### config.mk
export PLATFORM = asap7
export DESIGN_NAME = plab2_proc_pipe_ctrl_scoreboard
export DESIGN_NICKNAME = d
export VERILOG_FILES = /design/src/rtl/plab2_proc_pipe_ctrl_scoreboard.sv
export SDC_FILE = /design/constraint.sdc
export NUM_CORES = 1
export LEC_CHECK = 0
export BUFFER_PORTS_ARGS = -buffer_cell BUFx2_ASAP7_75t_R
export CAP_MARGIN = 20
export CORE_MARGIN = 1
export CORE_UTILIZATION = 30
export CORNER = BC
export DETAILED_ROUTE_END_ITERATION = 16
export PLACE_DENSITY_LB_ADDON = 0.2
export SYNTH_ARGS = -nofsm -noshare
export SYNTH_HDL_FRONTEND = slang
export SYNTH_SLANG_ARGS = --single-unit
export TNS_END_PERCENT = 100
### constraint.sdc
# times in ps, capacitances in fF
create_clock -name clk -period 530 [get_ports clk]
set_clock_uncertainty 10 [all_clocks]
set_input_delay 0 -clock clk [delete_from_list [all_inputs] [get_ports clk]]
set_output_delay 0 -clock clk [all_outputs]
set_load 1 [all_outputs]
### src/rtl/plab2_proc_pipe_ctrl_scoreboard.sv
// N-stage pipeline control: per-stage valid/stall/squash sequencing plus a
// destination-register scoreboard that picks bypass or stall for decode operands.
module plab2_proc_pipe_ctrl_scoreboard #(
    parameter int p_nstages = 5,
    parameter int p_dstage  = 1,
    parameter int p_aw      = 5
) (
    input  logic                 clk,
    input  logic                 reset,
    input  logic                 in_val,
    output logic                 in_rdy,
    output logic                 in_drop,
    input  logic [p_nstages-1:0] stall_req,
    input  logic [p_nstages-1:0] squash_req,
    input  logic [p_nstages-1:0] byp_ok,
    input  logic                 d_rs_en,
    input  logic                 d_rt_en,
    input  logic [p_aw-1:0]      d_rs,
    input  logic [p_aw-1:0]      d_rt,
    input  logic                 d_rf_wen,
    input  logic [p_aw-1:0]      d_rf_waddr,
    output logic [p_nstages-1:0] val,
    output logic [p_nstages-1:0] go,
    output logic [p_nstages-1:0] reg_en,
    output logic [p_nstages-1:0] rs_byp_sel,
    output logic [p_nstages-1:0] rt_byp_sel,
    output logic                 stall_hazard,
    output logic                 wb_wen,
    output logic [p_aw-1:0]      wb_waddr
);

    localparam int N = p_nstages;
    localparam int D = p_dstage;

    // Destination tags exist only for stages past decode.
    logic [N-1:D+1]  wen_tag;
    logic [p_aw-1:0] waddr_tag [D+1:N-1];
    logic [N-1:D+1]  live;

    logic [N-1:0] lstall;
    logic [N:0]   ostall;
    logic [N-1:0] sq_in;
    logic         rs_haz;
    logic         rt_haz;

    // Stage 0 never squashes anyone and stages up to decode are never bypass sources.
    logic unused_ok;
    assign unused_ok = &{1'b0, squash_req[0], byp_ok[D:0]};

    // Youngest matching producer wins; a not-ready youngest match shadows ready older ones.
    function automatic logic [N:0] byp_lookup(input logic en, input logic [p_aw-1:0] src);
        logic [N-1:0] sel;
        logic         haz;
        logic         hit;
        sel = '0;
        haz = 1'b0;
        hit = 1'b0;
        for (int i = D + 1; i < N; i++) begin
            if (!hit && en && live[i] && (waddr_tag[i] == src)) begin
                hit = 1'b1;
                if (byp_ok[i]) sel[i] = 1'b1;
                else           haz    = 1'b1;
            end
        end
        return {haz, sel};
    endfunction

    always_comb begin
        for (int i = D + 1; i < N; i++) begin
            live[i] = val[i] & wen_tag[i] & (waddr_tag[i] != '0);
        end
    end

    always_comb begin
        {rs_haz, rs_byp_sel} = byp_lookup(d_rs_en & val[D], d_rs);
        {rt_haz, rt_byp_sel} = byp_lookup(d_rt_en & val[D], d_rt);
        stall_hazard         = rs_haz | rt_haz;
    end

    always_comb begin
        ostall[N]  = 1'b0;
        sq_in[N-1] = 1'b0;
        for (int i = N - 1; i >= 0; i--) begin
            lstall[i] = val[i] & (stall_req[i] | ((i == D) ? stall_hazard : 1'b0));
            ostall[i] = lstall[i] | ostall[i+1];
        end
        for (int i = N - 2; i >= 0; i--) begin
            sq_in[i] = sq_in[i+1] | (val[i+1] & squash_req[i+1]);
        end
        for (int i = 0; i < N; i++) begin
            go[i]     = val[i] & ~ostall[i] & ~sq_in[i];
            reg_en[i] = ~ostall[i];
        end
        in_rdy   = ~ostall[0];
        in_drop  = sq_in[0];
        wb_wen   = live[N-1] & ~ostall[N-1];
        wb_waddr = waddr_tag[N-1];
    end

    // A squashed stage becomes a bubble even if it was stalled.
    always_ff @(posedge clk or posedge reset) begin
        if (reset) begin
            val     <= '0;
            wen_tag <= '0;
        end else begin
            for (int i = 0; i < N; i++) begin
                if (sq_in[i])        val[i] <= 1'b0;
                else if (!ostall[i]) val[i] <= (i == 0) ? in_val : go[(i == 0) ? 0 : i - 1];
            end
            if (reg_en[D+1]) wen_tag[D+1] <= d_rf_wen & go[D];
            for (int i = D + 2; i < N; i++) begin
                if (reg_en[i]) wen_tag[i] <= wen_tag[i-1];
            end
        end
    end

    always_ff @(posedge clk) begin
        if (reg_en[D+1]) waddr_tag[D+1] <= d_rf_waddr;
        for (int i = D + 2; i < N; i++) begin
            if (reg_en[i]) waddr_tag[i] <= waddr_tag[i-1];
        end
    end

endmodule

==> impl_metrics.py, run 1 <==
metrics = {
    "run_status": {
        "outcome": "complete, no violations",
    },
    "clock_network": {
        "post_cts.repair.setup_buffers": 0,
        "clock-root-buffer": "BUFx2",
        "cts_tree": "done",
        "htree_levels": 1,
        "cts_made_buffers": 3,
        "clk_latency_ps": 37,
        "clkSinkCount": 23,
        "cts_buffer_depth": 2,
        "path_clk_slew_ps": 30,
    },
    "hold_path": {
        "min_path_type": "in2reg",
    },
    "synthesis": {
        "synthArstFlopShare": 0.348,
        "syn_area_sq_um": 24.8,
        "yosys.area.top_type": "DFFHQNx1",
        "synthDominantCellAreaShare": 0.177,
        "yosys_warnings": 1,
        "yosysMostFrequentCell": "INVx1",
        "synth_commonest_cells": "INVx1 (24), XOR2x2 (17), DFFHQNx1 (15)",
        "ys_seq_elements": 23,
        "synth_cells": 193,
        "yosys_most_used_dff": "DFFHQNx1",
        "ys_top_cells_by_area": "DFFHQNx1 (18%), DFFASRHQNx1 (12%), XOR2x2 (11%), XNOR2x2 (6.5%), AND2x2 (4.9%)",
        "postSynthAreaPerCell_sq_um": 0.128,
        "ys_types": 34,
        "ys_seq_area_frac": 0.299,
    },
    "sta": {
        "slew_viol_final": 0,
        "slew_headroom": 0.678,
        "hold_viol": 0,
        "max_freq_mhz": 2840,
        "setup_viol": 0,
        "rsz0062_at_grt": "no",
        "min_period_over_period": 0.663,
        "fin_setup_tns_ps": 0,
        "finalCriticalPeriod_ps": 352,
        "worst_pin_slew_ps": 103,
    },
    "drt": {
        "vias_per_cell": 5.52,
        "vias": 2048,
        "drt-pass1-iter-count": 2,
        "final_antenna_net_count": 0,
        "drt_iter0_drc": 43,
        "routed_wl_um": 593,
        "post-route-drc-count": 0,
        "wl_per_cell_um": 1.60,
    },
    "power": {
        "intPower_uw": 273,
        "leakage_nw": 20.8,
        "power_frac_clock": 0.069,
        "swShare": 0.376,
        "switchingPower_uw": 165,
        "pwr-share-comb": 0.554,
        "power_density_nw_per_um2": 12700,
        "pwr-share-seq": 0.378,
        "max-vdd-ir-drop_uv": 2220,
    },
    "placed_design": {
        "gp_congestion": 0.515,
        "placed_cell_area_sq_um": 30.9,
        "io_buffers": 62,
        "dpl.hpwl_um": 482,
    },
    "floorplanning": {
        "die_area_sq_um": 123,
        "die_width_um": 11.1,
        "initial_utilization": 0.308,
        "die_h_um": 11.1,
        "core_sq_um": 80.4,
        "io_pins": 70,
        "placementRows": 33,
    },
    "global_route": {
        "grt-ovfl-total": 0,
        "grt_max_degree": 17,
        "grt_pass1_wl_um": 930,
        "first_global_vias": 2042,
        "grt_use_total": 0.0586,
    },
    "critical_path": {
        "cp-start-kind": "register",
        "critPathSlowestCell": "AO21x1",
        "worst-path-buf-inv": 2,
        "crit_top_cell": "AO21x1",
        "critPathMaxStageDelay_ps": 60,
        "path_max_fanout": 16,
        "worst-setup-path-type": "reg2out",
        "end_kind": "primary output",
        "cp_top_family": "compound AO/OA/AOI/OAI gates",
        "cp.arrival_ps": 342,
        "path_cells": "INVx2, AND2x2, AO21x1, AO21x1, OR4x1, OAI22x1, AND3x2, BUFx2",
        "required_ps": 520,
    },
    "cells_and_area": {
        "antenna_cells": 0,
        "fillers": 449,
        "final_nets": 342,
        "drive_gt1_frac": 0.567,
        "area_growth_syn_to_layout_pct": 39.5,
        "design_area_sq_um": 34.6,
    },
    "flow_run": {
        "drv_cap": 0,
    },
}
[what timing repair did]
item | CTS | global route
endpoints found under the setup margin | 0 | 0
gates resized for setup | 0 | 0
endpoints found under the hold margin | 25 | 2
hold buffers | 44 | 2
[worst register-to-register path, delay by kind of cell, from the launching register on]
family / cells / stage delay [ps]
simple gates: 3 / 69
flops: 1 / 59
compound gates: 4 / 141
buf+inv: 3 / 46
[power by group through the flow]
stage | Sequential [mW] | Clock [mW] | Combinational (mW)
after global routing | 0.169 | 0.0320 | 0.253
after CTS | 0.166 | 0.0306 | 0.243
after detailed placement | 0.169 | 0 | 0.226
after floorplan | 0.160 | 0 | 0.188
after global placement | 0.169 | 0 | 0.226
final | 0.165 | 0.0300 | 0.242
[routing by layer]
metal  track usage  wire (um)  vias to the layer above
M7               0          0                        -
M1               -          -                      858
M3           0.117        277                      115
M6               0          0                        0
M4          0.0230         54                       42
M5          0.0215         32                        0
M2           0.124        228                     1033
[worst paths after layout]
kind | startpoint | endpoint | slack [ps] | depth (start not counted)
setup reg to reg | val[4]$_DFFE_PP0N_ | val[1]$_DFFE_PP0P_ | 196 | 10
hold / removal | d_rf_waddr[4] | waddr_tag[2][4]$_DFFE_PN_ | 1 | 5
hold reg to reg | wen_tag[3]$_DFFE_PP0N_ | wen_tag[4]$_DFFE_PP0N_ | 36 | 1
setup / recovery | val[4]$_DFFE_PP0N_ | go[0] | 178 | 8
min in group asynchronous | reset | val[0]$_DFFE_PP0P_ | 11 | 7
max in group asynchronous | reset | wen_tag[3]$_DFFE_PP0N_ | 485 | 7
[layout by cell type, fill, tap and decap left out, types with 2 or more instances in the layout]
master	count
BUFx2	111
XNOR2x1	3
TIEHIx1	8
XOR2x2	17
DFFHQNx1	15
NOR2x1	7
NOR3x1	2
OAI22x1	2
OR5x1	5
AOI21x1	8
AO32x1	2
OR2x2	2
AO21x1	6
OR4x1	4
OR3x1	3
AND3x1	7
OA21x2	12
TIELOx1	4
NAND2x1	13
XNOR2x2	10
AND4x1	2
INVx1	24
DFFASRHQNx1	8
AND2x2	14
AND5x1	7
[cell families after synthesis]
group | share of synthesized area
AOI/OAI and AO/OA | 0.148
xor gates and xnor gates | 0.196
buffers and inverters | 0.0747
DFF | 0.299
other | 0.00353
and+or+nand+nor | 0.278
[sequential cells by signal (all words and copies together), names as in the netlist]
| name | count |
|---|---|
| wen_tag | 3 |
| waddr_tag | 15 |
| val | 5 |
[cell type report]
class / count / area, sq um / share of cell area
inverter: 25 / 1.11 / 0.0321
multi-input combinational: 133 / 15.4 / 0.446
timing repair buffer: 108 / 7.87 / 0.228
tie: 12 / 0.525 / 0.0152
sequential: 23 / 7.41 / 0.214
tap: 66 / 1.92 / 0.0557
clock inverter: 1 / 0.0729 / 0.00211
clock buffer: 3 / 0.219 / 0.00633
[stage by stage]
| stage | std cells | hold slack, ps | setup slack [ps] | power, mW | util |
|---|---|---|---|---|---|
| after floorplan | 203 | -12.7 | 262 | 0.348 | - |
| after global placement | 321 | 0.388 | 221 | 0.394 | 0.385 |
| after detailed placement | 321 | 0.189 | 221 | 0.394 | 0.385 |
| after CTS | 369 | 0.161 | 175 | 0.440 | 0.428 |
| after global routing | 371 | 0.148 | 163 | 0.454 | 0.430 |
| final | 371 | 1.07 | 178 | 0.437 | 0.430 |
Note: power is estimated with default switching activity, not from simulation.
==> inputs of run 2 (changes only) <==
Settings changed: ABC_AREA set to 1.
Clock period 530 ps to 289 ps, I/O delays scaled along.
==> run 2 against run 1 <==
Compared with the run above: the run now ends with negative hold slack unresolved; via count is 17% higher; design area is 19% higher; global-route usage is 0.32 points lower; sequential power is 90% higher; largest cell class unchanged; largest power group unchanged; highest routed layer unchanged.
==> impl_metrics.py, run 2 <==
metrics = {
    "run_status": {
        "outcome": "finished, violations left",
        "violations": "negative hold slack",
    },
    "clock_network": {
        "cts_made_buffers": 3,
        "clkSinkCount": 23,
        "clk_latency_ps": 38,
        "cts_buffer_depth": 2,
        "cts_tree": "done",
        "clock-root-buffer": "BUFx2",
        "htree_levels": 1,
        "path_clk_slew_ps": 33,
    },
    "synthesis": {
        "yosys.area.top_type": "DFFHQNx1",
        "ys_seq_area_frac": 0.237,
        "synthArstFlopShare": 0.348,
        "postSynthAreaPerCell_sq_um": 0.118,
        "synthDominantCellAreaShare": 0.140,
        "yosys_most_used_dff": "DFFHQNx1",
        "yosys_warnings": 1,
        "yosysMostFrequentCell": "NOR2x1",
        "syn_area_sq_um": 31.3,
        "ys_top_cells_by_area": "DFFHQNx1 (14%), NOR2x1 (12%), DFFASRHQNx1 (9.7%), NAND2x1 (6.7%), AO21x1 (6.2%)",
        "synth_commonest_cells": "NOR2x1 (44), INVx1 (36), NAND2x1 (24)",
        "ys_types": 35,
        "synth_cells": 264,
        "ys_seq_elements": 23,
    },
    "sta": {
        "finalCriticalPeriod_ps": 281,
        "slew_headroom": 0.843,
        "worst_pin_slew_ps": 50.1,
        "hold_viol": 1,
        "max_freq_mhz": 3560,
        "min_period_over_period": 0.972,
        "slew_viol_final": 0,
        "setup_viol": 0,
        "worst_slack_ps": 8.22,
        "rsz0062_at_grt": "yes",
        "holdWs_ps": -0.302,
    },
    "cells_and_area": {
        "antenna_cells": 0,
        "top_register": "waddr_tag",
        "final_nets": 418,
        "fillers": 578,
        "largest_reg_flops": 15,
        "biggestRegsByFlops": "waddr_tag (15), val (5), wen_tag (3)",
        "multi_input_area_sq_um": 19.8,
        "final_cell_mix": "BUFx2 (114), NOR2x1 (44), INVx1 (36)",
        "ff_latch_area_sq_um": 7.51,
        "drive_gt1_frac": 0.470,
        "area_growth_syn_to_layout_pct": 31.8,
        "final_common_cell": "BUFx2",
        "fin_cells": 455,
    },
    "placed_design": {
        "gp_congestion": 0.550,
        "numPlacedInstances": 395,
        "dpl.hpwl_um": 549,
        "io_buffers": 62,
        "post-place-ws_ps": 32.7,
    },
    "critical_path": {
        "crit_top_cell": "AOI21x1",
        "path_cells": "BUFx3, INVx8, NAND2x2, NOR2x1, NAND2x1, NOR3x1, NAND2x1, AOI21x1, AOI21x1, NAND3x1, AOI21x1, NAND3x1, INVx1, BUFx2",
        "path_max_fanout": 4,
        "cp_top_family": "simple AND/OR/NAND/NOR gates",
        "required_ps": 279,
        "worst-setup-path-type": "reg2out",
        "cp-start-kind": "register",
        "critPathSlowestCell": "DFFASRHQNx1",
        "rr_worst_depth": 11,
        "end_kind": "primary output",
        "worst-path-buf-inv": 4,
        "worstSetupPathDepth": 14,
        "critPathMaxStageDelay_ps": 47,
        "cp.arrival_ps": 271,
    },
    "drt": {
        "post-route-drc-count": 0,
        "drt_iter0_drc": 37,
        "final_antenna_net_count": 0,
        "vias_per_cell": 5.27,
        "routed_wl_um": 665,
        "drt-pass1-iter-count": 2,
        "vias": 2398,
        "wl_per_cell_um": 1.46,
    },
    "global_route": {
        "grt_pass1_wl_mm": 1.08,
        "first_global_vias": 2459,
        "grt_use_total": 0.0554,
        "grt_max_degree": 15,
        "grt-ovfl-total": 0,
    },
    "floorplanning": {
        "io_pins": 70,
        "die_area_sq_um": 149,
        "die_width_um": 12.2,
        "initial_utilization": 0.308,
        "die_h_um": 12.2,
        "core_sq_um": 101,
        "placementRows": 37,
    },
    "power": {
        "leakage_nw": 24.3,
        "power_density_nw_per_um2": 24200,
        "max-vdd-ir-drop_uv": 4000,
    },
    "flow_run": {
        "drv_cap": 0,
    },
    "hold_path": {
        "whs_path_depth": 4,
        "min_path_type": "in2reg",
    },
}
==> run 2: worst register-to-register path, stage by stage (launching register included) <==
cell	delay [ps]
DFFASRHQNx1	62
INVx3	13
AND2x4	22
AO21x1	21
AO21x1	33
INVx2	31
AOI211x1	21
BUFx2	18
INVx1	5
BUFx2	13
NAND2x1	6
BUFx2	14
==> run 2: what timing repair did <==
item,in CTS,in global routing
pin swaps,0,1
hold endpoints to repair,27,0
setup buffers,1,6
endpoints found under the setup margin,2,2
hold buffers,49,0
gates resized for setup,3,4
==> run 2: cell type report <==
| type | instances | area share |
|---|---|---|
| repair buffers | 120 | 0.216 |
| clock inverters | 1 | 0.00212 |
| well taps | 74 | 0.0524 |
| inverters | 42 | 0.0496 |
| clock buffers | 3 | 0.00531 |
| flip-flops and latches | 23 | 0.182 |
| multi-input cells | 180 | 0.480 |
| tie cells | 12 | 0.0127 |
==> run 2: cell families (layout without fill, tap and decap cells) <==
kind of cell | after synthesis | count (layout) | share of synthesized area
other | 2 | 12 | 0.00280
AND/OR/NAND/NOR | 112 | 112 | 0.360
AO/OA/AOI/OAI | 44 | 44 | 0.148
XOR/XNOR | 24 | 24 | 0.125
buffers and inverters | 59 | 166 | 0.128
flip-flops | 23 | 23 | 0.237
==> run 2: report_power, final <==
| group | internal (mW) | switching, mW | leakage (nW) | total [mW] |
|---|---|---|---|---|
| sequential | 0.218 | 0.0958 | 3.39 | 0.314 |
| combinational | 0.340 | 0.286 | 20.8 | 0.626 |
| clock | 0.0166 | 0.0400 | 0.196 | 0.0567 |
| total | 0.575 | 0.422 | 24.3 | 0.997 |
==> run 2: through the flow <==
| stage | setup TNS (ps) | instance area, sq um | power [mW] | utilization |
|---|---|---|---|---|
| floorplan | 0 | 31.7 | 0.816 | - |
| CTS | 0 | 40.6 | 0.977 | 0.400 |
| finish | 0 | 41.2 | 0.997 | 0.406 |
| global placement | 0 | 36.6 | 0.873 | 0.361 |
| detailed placement | 0 | 36.6 | 0.874 | 0.361 |
| global route | -5.37 | 41.2 | 1.04 | 0.406 |
==> run 2: routing by layer <==
metal	part of all wire	vias up	GRT usage	routed length (um)
M7	0	-	0	0
M6	0	0	0	0
M5	0.054	0	0.0199	36
M4	0.047	42	0.0128	31
M3	0.48	85	0.116	318
M2	0.42	1251	0.120	278
M1	-	1020	-	-
==> run 2: worst paths after layout <==
| kind | from | to | slack [ps] |
|---|---|---|---|
| max in group asynchronous | reset | val[4]$_DFFE_PP0N_ | 244 |
| min in group asynchronous | reset | val[1]$_DFFE_PP0P_ | 7 |
| worst max-delay path | val[1]$_DFFE_PP0P_ | go[0] | 8 |
| worst min-delay path | stall_req[2] | val[3]$_DFFE_PP0P_ | -0.3 |
| worst min register to register | waddr_tag[2][3]$_DFFE_PN_ | waddr_tag[3][3]$_DFFE_PN_ | 41 |
| worst max register to register | val[4]$_DFFE_PP0N_ | val[1]$_DFFE_PP0P_ | 23 |
==> inputs of run 3 (changes only) <==
Settings changed: CORE_MARGIN 1 to not set, CORE_UTILIZATION 30 to 25, SKIP_LAST_GASP set to 1.
==> run 3 against run 2 <==
Compared with the run above: critical path type unchanged; fmax is 0.43% lower; largest cell class unchanged; critical path depth decreased by 2; routed wire length increased by 4.5%; sequential share of layout area decreased by 0.21 points; via count fell by 1.3%; final cell count increased by 2.0%; first-iteration DRC count fell by 8.1%; the run now ends clean.
==> impl_metrics.py, run 3 (synthesis gave the netlist of run 2 again) <==
metrics = {
    "sta": {
        "hold_viol": 0,
        "slew_headroom": 0.833,
        "setup_viol": 0,
        "slew_viol_final": 0,
        "max_freq_mhz": 3550,
        "worst_pin_slew_ps": 53.5,
        "finalCriticalPeriod_ps": 282,
        "rsz0062_at_grt": "yes",
        "holdWs_ps": 2.46,
        "worst_slack_ps": 7.01,
        "min_period_over_period": 0.976,
    },
    "clock_network": {
        "path_clk_slew_ps": 19,
        "clkSinkCount": 23,
        "clk_latency_ps": 40,
        "cts_buffer_depth": 2,
        "cts_made_buffers": 3,
        "clock-root-buffer": "BUFx4",
        "cts_tree": "done",
        "htree_levels": 1,
    },
    "floorplanning": {
        "die_area_sq_um": 174,
        "die_h_um": 13.2,
        "initial_utilization": 0.254,
        "io_pins": 70,
        "core_sq_um": 123,
        "die_width_um": 13.2,
        "placementRows": 41,
    },
    "drt": {
        "post-route-drc-count": 0,
        "drt-pass1-iter-count": 3,
        "wl_per_cell_um": 1.50,
        "routed_wl_um": 695,
        "drt_iter0_drc": 34,
        "final_antenna_net_count": 0,
        "vias_per_cell": 5.10,
        "vias": 2366,
    },
    "critical_path": {
        "cp-start-kind": "register",
        "path_cells": "XNOR2x2, NOR2x1, AND3x2, NAND2x2, NAND2x1, NOR2x1, OAI21x1, NAND3x1, AOI21x1, NAND2x2, INVx1, BUFx2",
        "worst-setup-path-type": "reg2out",
        "cp.arrival_ps": 272,
        "critPathMaxStageDelay_ps": 53,
        "path_max_fanout": 5,
        "end_kind": "primary output",
        "required_ps": 279,
        "critPathSlowestCell": "DFFHQNx2",
    },
    "global_route": {
        "grt-ovfl-total": 0,
        "grt_use_total": 0.0497,
        "grt_max_degree": 13,
        "first_global_vias": 2446,
        "grt_pass1_wl_mm": 1.12,
    },
    "power": {
        "total_power_mw": 1.01,
        "max-vdd-ir-drop_uv": 4660,
        "power_density_nw_per_um2": 24200,
        "leakage_nw": 24.9,
    },
    "run_status": {
        "outcome": "complete, no violations",
    },
    "cells_and_area": {
        "largest_reg_flops": 15,
        "biggestRegsByFlops": "waddr_tag (15), val (5), wen_tag (3)",
        "fin_util": 0.339,
        "top_register": "waddr_tag",
        "final_nets": 419,
        "final_common_cell": "BUFx2",
        "antenna_cells": 0,
        "fillers": 675,
        "final_cell_mix": "BUFx2 (109), NOR2x1 (43), INVx1 (36)",
        "area_growth_syn_to_layout_pct": 33.6,
        "design_area_sq_um": 41.8,
        "drive_gt1_frac": 0.476,
    },
    "placed_design": {
        "placed_cell_area_sq_um": 36.8,
        "gp_congestion": 0.515,
        "dpl.hpwl_um": 577,
        "io_buffers": 62,
        "post-place-ws_ps": 32.4,
    },
    "hold_path": {
        "min_path_type": "in2reg",
    },
    "flow_run": {
        "drv_cap": 0,
    },
}
## run 3: cell count changes in the layout (fill, tap and decap cells not counted)
cell / before / now
DFFHQNx1: 8 / 7
INVx4: 1 / 0
BUFx2: 114 / 109
BUFx3: 9 / 12
NOR2x1: 44 / 43
BUFx6f: 0 / 1
BUFx4: 0 / 3
NOR2x2: 2 / 3
DFFHQNx2: 7 / 8
## run 3: through the flow
stage / cells / TNS [ps]
5_1_grt: 464 / -8.69
6_report: 464 / 0
3_5_place_dp: 403 / 0
4_1_cts: 457 / 0
2_1_floorplan: 274 / 0
3_3_place_gp: 403 / 0
## run 3: what timing repair did
| action | CTS | global route |
|---|---|---|
| setup buffers | 1 | 8 |
| pin swaps | 0 | 7 |
| hold buffers | 49 | 0 |
| resized for setup | 3 | 9 |
| endpoints found under the hold margin | 28 | 0 |
| cloned | 0 | 0 |
| endpoints found under the setup margin | 2 | 5 |
## run 3: worst paths after layout
check | endpoint | from | slack [ps] | cells after the start
worst max-delay path | go[1] | waddr_tag[3][2]$_DFFE_PN_ | 7 | 12
worst min-delay path | val[3]$_DFFE_PP0P_ | stall_req[2] | 2 | 4
worst max register to register | val[1]$_DFFE_PP0P_ | waddr_tag[2][1]$_DFFE_PN_ | 17 | 15
worst min register to register | wen_tag[4]$_DFFE_PP0N_ | wen_tag[3]$_DFFE_PP0N_ | 41 | 2
min in group asynchronous | val[1]$_DFFE_PP0P_ | reset | 9 | 7
max in group asynchronous | wen_tag[3]$_DFFE_PP0N_ | reset | 246 | 7
## run 3: routing by layer
layer	vias to the layer above	wire length (um)	track usage
M5	0	35	0.0173
M3	82	346	0.106
M7	-	0	0
M4	46	30	0.0118
M2	1216	283	0.106
M1	1022	-	-
M6	0	0	0
## run 3: final cells by class
| type | count | area, sq um | area share |
|---|---|---|---|
| Clock buffer | 4 | 0.379 | 0.00908 |
| Inverter | 42 | 2.04 | 0.0489 |
| Multi-Input combinational cell | 180 | 19.8 | 0.475 |
| Sequential cell | 23 | 7.52 | 0.180 |
| Tap cell | 82 | 2.39 | 0.0573 |
| Tie cell | 12 | 0.525 | 0.0126 |
| Timing Repair Buffer | 121 | 9.07 | 0.217 |
## run 3: power breakdown
group,internal [mW],switching (mW)
Sequential,0.220,0.0981
Clock,0.0295,0.0366
Combinational,0.340,0.286
Total,0.589,0.420
## run 3: critical path: cells and delay by family (launching register included)
kind / cells / cell delay [ps]
and+or+nand+nor: 7 / 87
DFF: 1 / 53
AOI/OAI and AO/OA: 2 / 37
xor gates and xnor gates: 1 / 29
buffers and inverters: 2 / 22
